[config.mk]
export PLATFORM = asap7
export DESIGN_NAME = pcg_rng_scheduler
export DESIGN_NICKNAME = d
export VERILOG_FILES = /design/src/rtl/pcg_rng_scheduler_pkg.sv /design/src/rtl/pcg_rng_scheduler_rr_arbiter.sv /design/src/rtl/pcg_rng_scheduler.sv
export SDC_FILE = /design/constraint.sdc
export NUM_CORES = 2
export LEC_CHECK = 0
export ABC_AREA = 1
export BUFFER_PORTS_ARGS = -buffer_cell BUFx4_ASAP7_75t_R
export CAP_MARGIN = 15
export CORE_ASPECT_RATIO = 0.9
export CORE_UTILIZATION = 40
export CORNER = BC
export CTS_BUF_LIST = BUFx8_ASAP7_75t_R
export CTS_CLUSTER_SIZE = 8
export DETAILED_ROUTE_END_ITERATION = 8
export SETUP_SLACK_MARGIN = 2.0
export SLEW_MARGIN = 20
export SYNTH_ARGS = -nofsm -noshare
export SYNTH_HDL_FRONTEND = slang
export SYNTH_HIERARCHICAL = 1
export SYNTH_MINIMUM_KEEP_SIZE = 0
export SYNTH_SLANG_ARGS = --single-unit
[constraint.sdc]
# times in ps, capacitances in fF
create_clock -name clk -period 1320 [get_ports clk]
set_clock_uncertainty 15 [all_clocks]
set_input_delay 132 -clock clk [delete_from_list [all_inputs] [get_ports clk]]
set_output_delay 132 -clock clk [all_outputs]
set_load 2 [all_outputs]
[src/rtl/pcg_rng_scheduler_pkg.sv]
// Shared definitions for the PCG32 random-number scheduler: default LCG
// constants, the sequencing FSM encoding and the XSH-RR output permutation.
package pcg_pkg;

    localparam logic [63:0] PCG_MULT_DEFAULT = 64'h5851F42D4C957F2D;
    localparam logic [63:0] PCG_INC_DEFAULT  = 64'h14057B7EF767814F;

    typedef enum logic [2:0] {
        ST_IDLE    = 3'd0,
        ST_SEED0   = 3'd1,
        ST_SEED1   = 3'd2,
        ST_ADVANCE = 3'd3,
        ST_PERMUTE = 3'd4,
        ST_DELIVER = 3'd5
    } pcg_state_t;

    // XSH-RR: xorshift the high bits down, then rotate by the top five bits.
    // A rotate amount of zero leaves the word untouched because the left
    // shift amount wraps to zero as well.
    function automatic logic [31:0] pcg_xsh_rr(input logic [63:0] old_state);
        logic [31:0] xs;
        logic [4:0]  rot;
        xs  = 32'(((old_state >> 18) ^ old_state) >> 27);
        rot = old_state[63:59];
        return (xs >> rot) | (xs << (5'd0 - rot));
    endfunction

endpackage

[src/rtl/pcg_rng_scheduler_rr_arbiter.sv]
// Combinational round-robin arbiter: grants the first requester at or after
// the pointer, searching cyclically. The pointer register lives in the parent.
module rr_arbiter #(
    parameter int NUM_REQ = 4,
    parameter int IDX_W   = (NUM_REQ > 1) ? $clog2(NUM_REQ) : 1
) (
    input  logic [NUM_REQ-1:0] req_i,
    input  logic [IDX_W-1:0]   ptr_i,
    output logic [NUM_REQ-1:0] gnt_o,
    output logic [IDX_W-1:0]   gnt_idx_o
);

    // Scan from the farthest candidate back towards the pointer so the
    // candidate nearest the pointer is the last one written and wins.
    always_comb begin
        int              cand;
        logic [IDX_W-1:0] sel;
        cand      = 0;
        sel       = '0;
        gnt_o     = '0;
        gnt_idx_o = '0;
        for (int k = NUM_REQ - 1; k >= 0; k--) begin
            cand = int'(ptr_i) + k;
            if (cand >= NUM_REQ) begin
                cand = cand - NUM_REQ;
            end
            sel = IDX_W'(cand);
            if (req_i[sel]) begin
                gnt_o      = '0;
                gnt_o[sel] = 1'b1;
                gnt_idx_o  = sel;
            end
        end
    end

endmodule

[src/rtl/pcg_rng_scheduler.sv]
// Shared PCG32 engine with round-robin delivery of 32-bit words to NUM_REQ
// requesters. One 64x64 multiplier serves both the reseed and advance steps.
//
// Handshake: req is a level; the granted requester sees a one-cycle one-hot
// ack pulse with rnd_data valid in that same cycle, and must drop req within
// one cycle of ack. A grant can not be cancelled once taken.
module pcg_rng_scheduler
    import pcg_pkg::*;
#(
    parameter int          NUM_REQ     = 4,
    parameter logic [63:0] MULT        = PCG_MULT_DEFAULT,
    parameter logic [63:0] INC         = PCG_INC_DEFAULT,
    parameter logic [63:0] RESET_STATE = 64'h0
) (
    input  logic               clk,
    input  logic               rst,
    input  logic [NUM_REQ-1:0] req,
    output logic [NUM_REQ-1:0] ack,
    output logic [31:0]        rnd_data,
    input  logic               seed_load,
    input  logic [63:0]        seed_value,
    output logic               busy,
    output pcg_state_t         dbg_fsm_o,
    output logic [63:0]        dbg_lcg_o
);

    localparam int IDX_W = (NUM_REQ > 1) ? $clog2(NUM_REQ) : 1;

    pcg_state_t         fsm_q, fsm_d;
    logic [63:0]        lcg_q, lcg_d;
    logic [63:0]        perm_src_q, perm_src_d;
    logic [31:0]        out_q, out_d;
    logic [63:0]        seed_reg_q, seed_reg_d;
    logic               seed_pend_q, seed_pend_d;
    logic [63:0]        pend_val_q, pend_val_d;
    logic [IDX_W-1:0]   rr_ptr_q, rr_ptr_d;
    logic [IDX_W-1:0]   gnt_idx_q, gnt_idx_d;

    logic [NUM_REQ-1:0] arb_gnt;
    logic [IDX_W-1:0]   arb_idx;
    logic [63:0]        mul_in;
    logic [63:0]        step_out;

    rr_arbiter #(
        .NUM_REQ (NUM_REQ),
        .IDX_W   (IDX_W)
    ) u_arb (
        .req_i     (req),
        .ptr_i     (rr_ptr_q),
        .gnt_o     (arb_gnt),
        .gnt_idx_o (arb_idx)
    );

    // The single LCG step: SEED1 folds the seed in, ADVANCE steps plainly.
    assign mul_in   = (fsm_q == ST_SEED1) ? (lcg_q + seed_reg_q) : lcg_q;
    assign step_out = mul_in * MULT + INC;

    // FSM state register.
    always_ff @(posedge clk or posedge rst) begin
        if (rst) begin
            fsm_q <= ST_IDLE;
        end else begin
            fsm_q <= fsm_d;
        end
    end

    // Next-state logic: a reseed always beats a waiting request.
    always_comb begin
        fsm_d = fsm_q;
        case (fsm_q)
            ST_IDLE: begin
                if (seed_pend_q || seed_load) begin
                    fsm_d = ST_SEED0;
                end else if (|arb_gnt) begin
                    fsm_d = ST_ADVANCE;
                end
            end
            ST_SEED0:   fsm_d = ST_SEED1;
            ST_SEED1:   fsm_d = ST_IDLE;
            ST_ADVANCE: fsm_d = ST_PERMUTE;
            ST_PERMUTE: fsm_d = ST_DELIVER;
            ST_DELIVER: fsm_d = ST_IDLE;
            default:    fsm_d = ST_IDLE;
        endcase
    end

    // Datapath registers.
    always_ff @(posedge clk or posedge rst) begin
        if (rst) begin
            lcg_q       <= RESET_STATE;
            perm_src_q  <= '0;
            out_q       <= '0;
            seed_reg_q  <= '0;
            seed_pend_q <= 1'b0;
            pend_val_q  <= '0;
            rr_ptr_q    <= '0;
            gnt_idx_q   <= '0;
        end else begin
            lcg_q       <= lcg_d;
            perm_src_q  <= perm_src_d;
            out_q       <= out_d;
            seed_reg_q  <= seed_reg_d;
            seed_pend_q <= seed_pend_d;
            pend_val_q  <= pend_val_d;
            rr_ptr_q    <= rr_ptr_d;
            gnt_idx_q   <= gnt_idx_d;
        end
    end

    // Datapath next values. The pending seed is consumed when it is copied
    // into seed_reg, so a load arriving during SEED0/SEED1 queues another
    // reseed rather than being dropped.
    always_comb begin
        lcg_d       = lcg_q;
        perm_src_d  = perm_src_q;
        out_d       = out_q;
        seed_reg_d  = seed_reg_q;
        seed_pend_d = seed_pend_q;
        pend_val_d  = pend_val_q;
        rr_ptr_d    = rr_ptr_q;
        gnt_idx_d   = gnt_idx_q;

        if (fsm_q != ST_IDLE && seed_load) begin
            seed_pend_d = 1'b1;
            pend_val_d  = seed_value;
        end

        case (fsm_q)
            ST_IDLE: begin
                if (seed_pend_q || seed_load) begin
                    seed_reg_d  = seed_pend_q ? pend_val_q : seed_value;
                    seed_pend_d = 1'b0;
                end else if (|arb_gnt) begin
                    gnt_idx_d = arb_idx;
                end
            end
            ST_SEED0: lcg_d = INC;
            ST_SEED1: lcg_d = step_out;
            ST_ADVANCE: begin
                perm_src_d = lcg_q;
                lcg_d      = step_out;
            end
            ST_PERMUTE: out_d = pcg_xsh_rr(perm_src_q);
            ST_DELIVER: begin
                rr_ptr_d = (int'(gnt_idx_q) == NUM_REQ - 1) ? '0 : gnt_idx_q + IDX_W'(1);
            end
            default: ;
        endcase
    end

    // Outputs: ack and data only in DELIVER, busy everywhere but IDLE.
    always_comb begin
        ack       = '0;
        rnd_data  = '0;
        busy      = (fsm_q != ST_IDLE);
        dbg_fsm_o = fsm_q;
        dbg_lcg_o = lcg_q;
        if (fsm_q == ST_DELIVER) begin
            ack[gnt_idx_q] = 1'b1;
            rnd_data       = out_q;
        end
    end

endmodule

[asap7_excerpts/config.mk]
# Some lines of asap7/config.mk
# A value set with ?= is a default, which the design's own settings replace.
export DONT_USE_CELLS          = *x1p*_ASAP7* *xp*_ASAP7*
export DONT_USE_CELLS          += SDF* ICG*
export MIN_ROUTING_LAYER       ?= M2
export MIN_CLK_ROUTING_LAYER   ?= M4
export MAX_ROUTING_LAYER       ?= M7
[asap7_excerpts/tech.lef]
# Some lines of asap7/lef/asap7_tech_1x_201209.lef
LAYER M1
  TYPE ROUTING ;
  DIRECTION VERTICAL ;
  PITCH 0.036 ;
  WIDTH 0.018 ;
END M1
LAYER M2
  TYPE ROUTING ;
  DIRECTION HORIZONTAL ;
  WIDTH 0.018 ;
  PITCH 0.045 0.036 ;
END M2
LAYER M3
  TYPE ROUTING ;
  DIRECTION VERTICAL ;
  PITCH 0.036 ;
  WIDTH 0.018 ;
END M3
LAYER M4
  TYPE ROUTING ;
  DIRECTION HORIZONTAL ;
  PITCH 0.048 ;
  WIDTH 0.024 ;
END M4
LAYER M5
  TYPE ROUTING ;
  DIRECTION VERTICAL ;
  PITCH 0.048 ;
  WIDTH 0.024 ;
END M5
LAYER M6
  TYPE ROUTING ;
  DIRECTION HORIZONTAL ;
  PITCH 0.064 ;
  WIDTH 0.032 ;
END M6
LAYER M7
  TYPE ROUTING ;
  DIRECTION VERTICAL ;
  PITCH 0.064 ;
  WIDTH 0.032 ;
  TYPE ROUTING ;
  DIRECTION VERTICAL ;
END M7
# Some lines of asap7/lef/asap7sc7p5t_28_R_1x_220121a.lef
SITE asap7sc7p5t
  CLASS CORE ;
  SIZE 0.054 BY 0.270 ;
END asap7sc7p5t
[asap7_excerpts/setRC.tcl]
# Some lines of asap7/setRC.tcl
# Resistance in kohm and capacitance in fF, per um of wire. Final timing uses extracted values instead.
set_layer_rc -layer M2 -resistance 4.62311E-02 -capacitance 1.84542E-01
set_layer_rc -layer M3 -resistance 3.63251E-02 -capacitance 1.53955E-01
set_layer_rc -layer M4 -resistance 2.03083E-02 -capacitance 1.89434E-01
set_layer_rc -layer M5 -resistance 1.93005E-02 -capacitance 1.71593E-01
set_layer_rc -layer M6 -resistance 1.18619E-02 -capacitance 1.76146E-01
set_layer_rc -layer M7 -resistance 1.25311E-02 -capacitance 1.47030E-01
set_wire_rc -signal -resistance 3.23151E-02 -capacitance 1.73323E-01
set_wire_rc -clock -resistance 5.13971E-02 -capacitance 1.44549E-01
[asap7_excerpts/cells.lib]
/* Parts of the Liberty data used for synthesis and timing (excerpt, values as in the source).
   Cells: for some kinds of gate, the type with the most total area after synthesis. It also covers
   part of the worst setup path after layout. Some of that path's arcs have their delay table, in
   full. The other tables are samples, cut to their first index points. Units and nominal
   conditions, the same in each file, are given once. Everything else is left out. */
/* asap7/lib/NLDM/asap7sc7p5t_AO_RVT_FF_nldm_211120.lib.gz */
library (asap7sc7p5t_AO_RVT_FF_nldm_211120) {
  delay_model : table_lookup;
  capacitive_load_unit (1,ff);
  leakage_power_unit : "1pW";
  time_unit : "1ps";
  voltage_unit : "1V";
  nom_temperature : 0;
  nom_voltage : 0.77;
  operating_conditions (PVT_0P77V_0C) {
    process : 1;
    temperature : 0;
    voltage : 0.77;
  }
  lu_table_template (delay_template_7x7_x1) {
    variable_1 : input_net_transition;
    variable_2 : total_output_net_capacitance;
  }
  cell (AO21x1_ASAP7_75t_R) {
    area : 0.08748;
    pin (Y) {
      direction : output;
      function : "(A1 * A2) + (B)";
      timing () {
        related_pin : "A1";
        timing_sense : positive_unate;
        timing_type : combinational;
        cell_fall (delay_template_7x7_x1) {
          index_1 ("5, 10, 20, 40, 80, 160, 320");
          index_2 ("0.72, 1.44, 2.88, 5.76, 11.52, 23.04, 46.08");
          values ( \
            "14.2571, 16.4411, 20.2241, 27.1479, 40.5492, 67.1766, 120.356", \
            "15.7496, 17.9323, 21.7202, 28.649, 42.0583, 68.6894, 121.87", \
            "18.6259, 20.8265, 24.6215, 31.5558, 44.9752, 71.6158, 124.8", \
            "22.8343, 25.0844, 28.9883, 36.0342, 49.4996, 76.1285, 129.303", \
            "28.8652, 31.261, 35.103, 42.2648, 55.7363, 82.5066, 135.692", \
            "37.7409, 40.306, 44.4185, 51.5643, 65.0574, 91.8543, 145.171", \
            "51.3679, 54.197, 58.655, 65.942, 79.5256, 106.239, 159.547" \
          );
        }
      }
    }
    pin (A1) {
      direction : input;
      capacitance : 0.620008;
    }
    pin (A2) {
      direction : input;
      capacitance : 0.634173;
    }
    pin (B) {
      direction : input;
      capacitance : 0.634463;
    }
  }
}
/* asap7/lib/NLDM/asap7sc7p5t_OA_RVT_FF_nldm_211120.lib.gz */
library (asap7sc7p5t_OA_RVT_FF_nldm_211120) {
  lu_table_template (delay_template_7x7_x1) {
    variable_1 : input_net_transition;
    variable_2 : total_output_net_capacitance;
  }
  cell (OAI21x1_ASAP7_75t_R) {
    area : 0.11664;
    pin (Y) {
      direction : output;
      function : "(!A1 * !A2) + (!B)";
      timing () {
        related_pin : "A2";
        timing_sense : negative_unate;
        timing_type : combinational;
        cell_rise (delay_template_7x7_x1) {
          index_1 ("5, 10, 20, 40, 80, 160, 320");
          index_2 ("0.72, 1.44, 2.88, 5.76, 11.52, 23.04, 46.08");
          values ( \
            "7.62249, 9.5004, 13.1941, 20.5259, 35.1274, 64.3086, 122.646", \
            "8.79694, 10.7015, 14.4116, 21.754, 36.3768, 65.5727, 123.861", \
            "10.6223, 12.7978, 16.8088, 24.1873, 38.8103, 68.0325, 126.366", \
            "13.2696, 15.9262, 20.5735, 28.794, 43.4584, 72.717, 131.206", \
            "17.2274, 20.5181, 26.2519, 36.0986, 52.9224, 82.4706, 140.835", \
            "23.354, 27.4966, 34.5892, 46.7621, 66.4664, 100.974, 160.968", \
            "32.9131, 38.2257, 47.4283, 62.7154, 87.3468, 128.026, 197.173" \
          );
        }
      }
    }
    pin (A1) {
      direction : input;
      capacitance : 1.23921;
    }
    pin (A2) {
      direction : input;
      capacitance : 1.07892;
    }
    pin (B) {
      direction : input;
      capacitance : 1.37889;
    }
  }
}
/* asap7/lib/NLDM/asap7sc7p5t_SIMPLE_RVT_FF_nldm_211120.lib.gz */
library (asap7sc7p5t_SIMPLE_RVT_FF_nldm_250407) {
  power_lut_template (power_template_7x7) {
    variable_1 : input_transition_time;
    variable_2 : total_output_net_capacitance;
  }
  cell (FAx1_ASAP7_75t_R) {
    area : 0.20412;
    cell_leakage_power : 145.43;
    leakage_power () {
      value : 145.43;
    }
    pin (CON) {
      direction : output;
      function : "(!A * !B) + (!A * !CI) + (!B * !CI)";
      internal_power () {
        related_pin : "CI";
        rise_power (power_template_7x7) {
          index_1 ("5, 10, 20");
          index_2 ("0.72, 1.44, 2.88");
          values ( \
            "0.563796, 0.567679, 0.570539", \
            "0.555499, 0.561588, 0.566847", \
            "0.542444, 0.551325, 0.55994" \
          );
        }
      }
    }
    pin (SN) {
      direction : output;
      function : "(A * B * !CI) + (A * !B * CI) + (!A * B * CI) + (!A * !B * !CI)";
    }
    pin (A) {
      direction : input;
      capacitance : 2.04328;
    }
    pin (B) {
      direction : input;
      capacitance : 2.24198;
    }
    pin (CI) {
      direction : input;
      capacitance : 1.65129;
    }
  }
  cell (XOR2x2_ASAP7_75t_R) {
    area : 0.16038;
    cell_leakage_power : 157.72;
    leakage_power () {
      value : 157.72;
    }
    pin (Y) {
      direction : output;
      function : "(A * !B) + (!A * B)";
    }
    pin (A) {
      direction : input;
      capacitance : 0.995826;
    }
    pin (B) {
      direction : input;
      capacitance : 1.08174;
    }
  }
}
/* asap7/lib/NLDM/asap7sc7p5t_SEQ_RVT_FF_nldm_220123.lib */
library (asap7sc7p5t_SEQ_RVT_FF_nldm_220123) {
  cell (DFFASRHQNx1_ASAP7_75t_R) {
    area : 0.37908;
    leakage_power () {
      value : 190.671;
    }
    pin (QN) {
      direction : output;
      function : "IQN";
    }
    pin (CLK) {
      direction : input;
      capacitance : 0.503152;
    }
    pin (D) {
      direction : input;
      capacitance : 0.623429;
    }
    pin (RESETN) {
      direction : input;
      capacitance : 0.802909;
    }
    pin (SETN) {
      direction : input;
      capacitance : 1.16446;
    }
    ff (IQN,IQNN) {
      clear : "!SETN";
      clocked_on : "CLK";
      next_state : "!D";
      preset : "!RESETN";
    }
  }
}
# Word-level counts from Yosys, hierarchy flattened
# Cells that the tools add are included.
# totals
word_cells,103
register_bits,296
output_inout_bits,104
# op_classes
n_mux,42
mul,1
n_eq_ne,7
n_shift,2
magnitude_cmp,14
n_bitwise,3
n_addsub,11
reduce_logical,14
# op_table
op,count
64-bit 2-to-1 mux,2
64-bit one-hot mux with 2 select lines,1
"64-bit by 61-bit adder with 64-bit output, second input constant",1
64-bit adder,1
"64-bit by 63-bit multiplier with 64-bit output, second input constant",1
46-bit by 59-bit bitwise XOR with 59-bit output,1
32-bit 2-to-1 mux,1
32-bit bitwise OR,1
32-bit by 5-bit left shift with 32-bit output,1
32-bit by 5-bit >> shifter with 32-bit output,1
4-bit 2-to-1 mux,5
2-bit 2-to-1 mux,9
"2-bit by 3-bit less-than comparator with 1-bit output, second input constant",5
1-bit 2-to-1 mux,12
3-bit one-hot mux with 4 select lines,1
1-bit demux with 2-bit select,5
"2-bit by 1-bit greater-or-equal comparator with 1-bit output, second input constant",5
"3-bit greater-or-equal comparator, second input constant",3
1-bit binary-select mux with 2-bit select,4
"2-bit by 1-bit subtractor with 2-bit output, second input constant",4
"2-bit by 2-bit adder with 3-bit output, second input constant",2
"3-bit by 2-bit equality test with 1-bit output, second input constant",2
"3-bit equality test, second input constant",2
1-bit logical AND,6
other kinds (17),18

# Logic depth before layout (Yosys ltp)
# logic_depth
word_depth,15
depth_mapped,48
ltp_nobuf,47

# Modules after synthesis
# Netlist, hierarchy kept.
# modules_own_cells
module,cells_per_inst,instances,area_each_um2
pcg_rng_scheduler,6791,1,791.009
rr_arbiter,71,1,7.232

# Worst setup path before layout
# No wires, ideal clock.
# synth_timing
path_type,flip-flop to flip-flop
from,register fsm_q[1] (netlist: dbg_fsm_o[1])
to,register lcg_q[58] (netlist: dbg_lcg_o[58])
setup_time_ps,15.5
path_slack_ps,218.3
path_stages_with_launch,39
n_path_buf,8
arrival_ps,1071.2
required_ps,1289.5
synth_period_minus_slack_ps,1101.7
cell_sequence,DFFASRHQNx1 INVx3 AND3x4 BUFx4f BUFx2 BUFx2 BUFx2 BUFx2 BUFx2 BUFx2 NAND2x1 OA21x2 BUFx2 INVx1 FAx1 FAx1 INVx1 FAx1 [3 not listed] INVx1 FAx1 INVx1 FAx1 INVx1 FAx1 INVx1 FAx1 FAx1 XOR2x2 AND2x2 AND2x2 AND3x1 AND3x1 INVx1 OAI21x1 XNOR2x2 AOI22x1
# synth_via
elab_chain_len,5
word_cells_on_any_way,9
# synth_lines
element,line_no,text
from (decl),pcg_rng_scheduler.sv:29,"pcg_state_t fsm_q, fsm_d;"
from (signal assigned),pcg_rng_scheduler.sv:63,fsm_q <= fsm_d;
3-bit by 2-bit equality test with 1-bit output,"pcg_rng_scheduler.sv:55, pcg_rng_scheduler.sv:128",
64-bit 2-to-1 mux,pcg_rng_scheduler.sv:55,assign mul_in = (fsm_q == ST_SEED1) ? (lcg_q + seed_reg_q) : lcg_q;
64-bit by 63-bit multiplier with 64-bit output,pcg_rng_scheduler.sv:56,assign step_out = mul_in * MULT + INC;
64-bit by 61-bit adder with 64-bit output,pcg_rng_scheduler.sv:56,
64-bit one-hot mux with 2 select lines,pcg_rng_scheduler.sv:128,case (fsm_q)
to (signal assigned),pcg_rng_scheduler.sv:99,lcg_q <= lcg_d;
to (decl),pcg_rng_scheduler.sv:30,"logic [63:0] lcg_q, lcg_d;"
# Parallel ways exist; a longest one is shown, timed or not.
# A chain may end at the register's enable or synchronous reset.

# Worst setup path in the final report
# layout_timing
from,register lcg_q[3] (netlist: dbg_lcg_o[3])
to,register lcg_q[63] (netlist: dbg_lcg_o[63])
# layout_via
elab_chain_len,5
# layout_lines
element,line_no
64-bit adder,pcg_rng_scheduler.sv:55
64-bit 2-to-1 mux *,pcg_rng_scheduler.sv:55
64-bit by 63-bit multiplier with 64-bit output *,pcg_rng_scheduler.sv:56
64-bit by 61-bit adder with 64-bit output *,pcg_rng_scheduler.sv:56
64-bit one-hot mux with 2 select lines *,pcg_rng_scheduler.sv:128
# Mark *: on every way between the ends. The rest lies on a longest branch, timed or not.

# Cells and area after synthesis, for the excerpt's cell types
# synth_cell_usage
cell,count,area_um2
FAx1,808,164.929
XOR2x2,770,123.493
DFFASRHQNx1,269,101.973
AO21x1,656,57.387
OAI21x1,122,14.230
types not in the excerpt (41),4237,336.229
total,6862,798.240

# Cell delays on the worst setup path of the routed design
# Loads are pin plus wire capacitance. Wire resistance can move a delay away from a plain table lookup.
# layout_launch
path_type,flip-flop to flip-flop
launch_clock_arrival_ps,66.9
# layout_path_arcs
cell,arc,edge_in_out,wire_delay_in_ps,input_transition_ps,fanout,load_fF,arc_delay_ps
DFFASRHQNx1,CLK -> QN,rise -> rise,0.0,12.0,3,4.27,53.0
NAND2x1,B -> Y,rise -> fall,0.2,36.5,4,5.79,24.3
NAND2x2,A -> Y,fall -> rise,0.3,34.5,3,2.98,18.3
NOR2x1,B -> Y,rise -> fall,0.1,19.9,2,2.44,14.2
AOI21x1,A1 -> Y,fall -> rise,0.2,19.8,5,5.09,21.6
INVx1,A -> Y,rise -> fall,0.6,36.6,1,1.12,10.9
NAND2x1,B -> Y,fall -> rise,0.0,13.6,1,1.17,10.0
NAND2x1,B -> Y,rise -> fall,0.1,13.5,2,1.86,9.6
AO21x1,A1 -> Y,fall -> fall,0.1,12.8,2,2.16,20.5
AO21x1,A1 -> Y,fall -> fall,0.3,14.5,3,3.35,23.7
AO21x1,A1 -> Y,fall -> fall,0.9,20.9,4,4.37,28.0
AO21x1,A1 -> Y,fall -> fall,0.8,26.2,2,2.36,24.5
[21 not listed],--,--,--,--,--,--,--
FAx1,CON -> SN,rise -> fall,0.0,62.7,2,2.35,25.3
XOR2x2,B -> Y,fall -> rise,0.1,50.0,2,3.72,37.8
AND2x2,A -> Y,rise -> rise,1.4,17.5,3,2.53,18.8
NOR2x1,B -> Y,rise -> fall,0.2,12.5,5,5.23,18.6
AND3x1,A -> Y,fall -> fall,0.4,31.8,3,2.29,20.3
AND2x2,B -> Y,fall -> fall,0.2,14.4,3,3.14,19.5
NAND2x1,B -> Y,fall -> rise,0.1,11.6,2,2.47,13.2
NOR2x1,A -> Y,rise -> fall,0.2,19.9,2,1.44,13.0
AND3x1,A -> Y,fall -> fall,0.1,14.0,1,0.60,12.5
AO221x1,B1 -> Y,fall -> fall,0.0,5.9,1,2.27,24.0
XOR2x1,B -> Y,fall -> fall,0.3,17.3,1,1.18,20.3
OAI21x1,A2 -> Y,fall -> rise,0.1,12.9,1,0.75,9.4
# layout_path_end
arrival_ps,1260.3
required_ps,1353.7
path_slack_ps,93.4

==> results.json <==
{
  "status": "complete, no violations",
  "areaGrowthSynthToFinish_pct": 4.41,
  "hpwl_um": 20200,
  "crit_type": "register to register",
  "htree_levels": 2,
  "drv_slew": 0,
  "dieArea_mm2": 0.00218,
  "hp-class": "register to register",
  "nets": 8025,
  "holdWs_ps": 25.3,
  "slew_headroom_pct": 12.9,
  "crit_arrival_ps": 1260,
  "yosysWarnings": 33,
  "slowest_delay_ps": 104,
  "dr.pass1.iters": 5,
  "clk_path_buf_depth": 3,
  "num_vias": 58600,
  "place.gp.congestion": 0.676,
  "initial_core_util_pct": 40.3,
  "finalHoldViolations": 0,
  "cts-resized-gates": 0,
  "path_buf_inv": 8,
  "cpMostUsedCell": "FAx1",
  "fin_setup_tns_ps": 0,
  "rows": 156,
  "first_global_vias": 52500,
  "r2r_slack_ps": 93,
  "min_period_ps": 1227,
  "wirelength_um": 23300,
  "cp_top_family": "adder cells",
  "max_cap_violations": 0,
  "clockRootBuffer": "BUFx8",
  "vias_per_cell": 7.77,
  "tritoncts": "built",
  "wl_per_cell_um": 3.09,
  "drive_gt1_share_pct": 28.8,
  "worstPathMaxFanout": 11,
  "post-route-period-util_pct": 92.9,
  "dr.first_iter.drc_count": 1334,
  "synthCells": 6862,
  "rsz0062_at_grt": "false",
  "required_ps": 1354,
  "worstSetupEndpointType": "register",
  "finalSetupViolations": 0,
  "max_freq_mhz": 815,
  "synth.distinct_cells": 46,
  "ctsHoldBuffers": 0,
  "syn_area_per_cell_um2": 0.116,
  "grt_max_degree": 129,
  "clk_pin_slew_worst_paths_ps": 12,
  "final_cell_area_um2": 833,
  "die_w_um": 49.1,
  "fin_cells": 7540,
  "cts_setup_buffers": 0,
  "dpl.cell_count": 7492,
  "layout_commonest_cell": "INVx1",
  "place_area_um2": 825,
  "overflow": 0,
  "drtAntennaViolNets": 0,
  "grt_usage_pct": 12.7,
  "synth_seq_cells": 269,
  "critPathLaunchType": "register",
  "grt_pass1_wl_um": 33700,
  "core-area_mm2": 0.00198,
  "fp.dieH_um": 44.4,
  "insertedDiodeCount": 0,
  "clock_sinks": 269,
  "nFillCells": 10300,
  "num_io_pins": 175,
  "reg2regPathDepth": 42,
  "cts_made_buffers": 39,
  "netlist_area_um2": 798,
  "max_slew.worst_pin.slew_ps": 279,
  "critPathSlowestCell": "FAx1",
  "synthArstFlopShare_pct": 100,
  "final_cell_mix": "INVx1 (1480), FAx1 (808), XOR2x2 (770)",
  "synth_ff_type": "DFFASRHQNx1",
  "seq_area_frac_synth_pct": 12.8,
  "drc_errors": 0,
  "crit_cells": 42,
  "hold_depth": 1,
  "clk_latency_ps": 67,
  "io_buffers": 174
}
-- final timing paths --
kind / start / endpoint
min in group asynchronous: rst / pend_val_q[55]
max reg2reg: dbg_lcg_o[3] / dbg_lcg_o[63]
min reg2reg: out_q[0] / out_q[0]
max: dbg_lcg_o[3] / dbg_lcg_o[63]
max in group asynchronous: rst / dbg_lcg_o[1]
min: out_q[0] / out_q[0]
-- synthesized netlist by cell type, types with 105 or more instances --
master | number | share of area, %
AND2x2 | 479 | 5.2
OA21x2 | 239 | 3.1
INVx1 | 1480 | 8.1
OAI21x1 | 122 | 1.8
XOR2x2 | 770 | 15
AO21x1 | 656 | 7.2
FAx1 | 808 | 21
NOR2x1 | 642 | 7.0
XNOR2x2 | 146 | 2.9
BUFx2 | 236 | 2.2
DFFASRHQNx1 | 269 | 13
NAND2x1 | 422 | 4.6
AND3x1 | 124 | 1.4
AOI21x1 | 105 | 1.5
-- metal layers --
metal	global-route usage, %	vias to the layer above	wire length [µm]
M4	4.22	440	3100
M5	2.05	8	623
M3	26.2	4413	11500
M6	0.0307	2	6
M1	-	19300	-
M7	0.0356	-	7
M2	29.6	34400	8070
-- registers in the layout (all words and copies together) (netlist names) --
| name | cells |
|---|---|
| pend_val_q | 64 |
| out_q | 32 |
| dbg_fsm_o | 3 |
| dbg_lcg_o | 64 |
| gnt_idx_q | 2 |
| seed_reg_q | 64 |
| rr_ptr_q | 2 |
| seed_pend_q | 1 |
| perm_src_q | 37 |
-- metrics by stage --
stage	util (%)	setup slack (ps)
floorplan	-	218
global placement	41.6	114
detailed placement	41.6	99.7
CTS	42.0	96.6
global route	42.1	40.8
finish	42.1	93.4
-- cells by family (layout without fill, tap and decap cells) --
group | count (synthesis) | in the layout | synth area share (%)
AOI/OAI and AO/OA | 1294 | 1294 | 16.6
xor gates and xnor gates | 925 | 925 | 18.6
adders and majority gates | 876 | 876 | 21.8
buffers and inverters | 1749 | 1768 | 10.6
DFF | 269 | 269 | 12.8
other | 1 | 269 | 0.00548
and+or+nand+nor | 1748 | 1748 | 19.6
-- area by class of cell --
type	count	area (µm²)	area share, %
Sequential cell	269	102	12.2
Tie cell	269	11.8	1.41
Timing Repair Buffer	223	23.1	2.77
Clock buffer	41	7.17	0.861
Inverter	1501	66.1	7.93
Clock inverter	3	0.204	0.0245
Tap cell	391	11.4	1.37
Multi-Input combinational cell	4843	612	73.4
-- worst reg2reg max path: cells and delay by family (launching register included) --
kind,cells,stage delay [ps]
flops,1,53
compound gates,8,200
xor+xnor,3,84
fa+ha+maj,9,446
simple gates,14,225
buf+inv,8,186
Power is not shown: default switching activity piles up to over one toggle a cycle in this logic, so the estimate is an artifact.
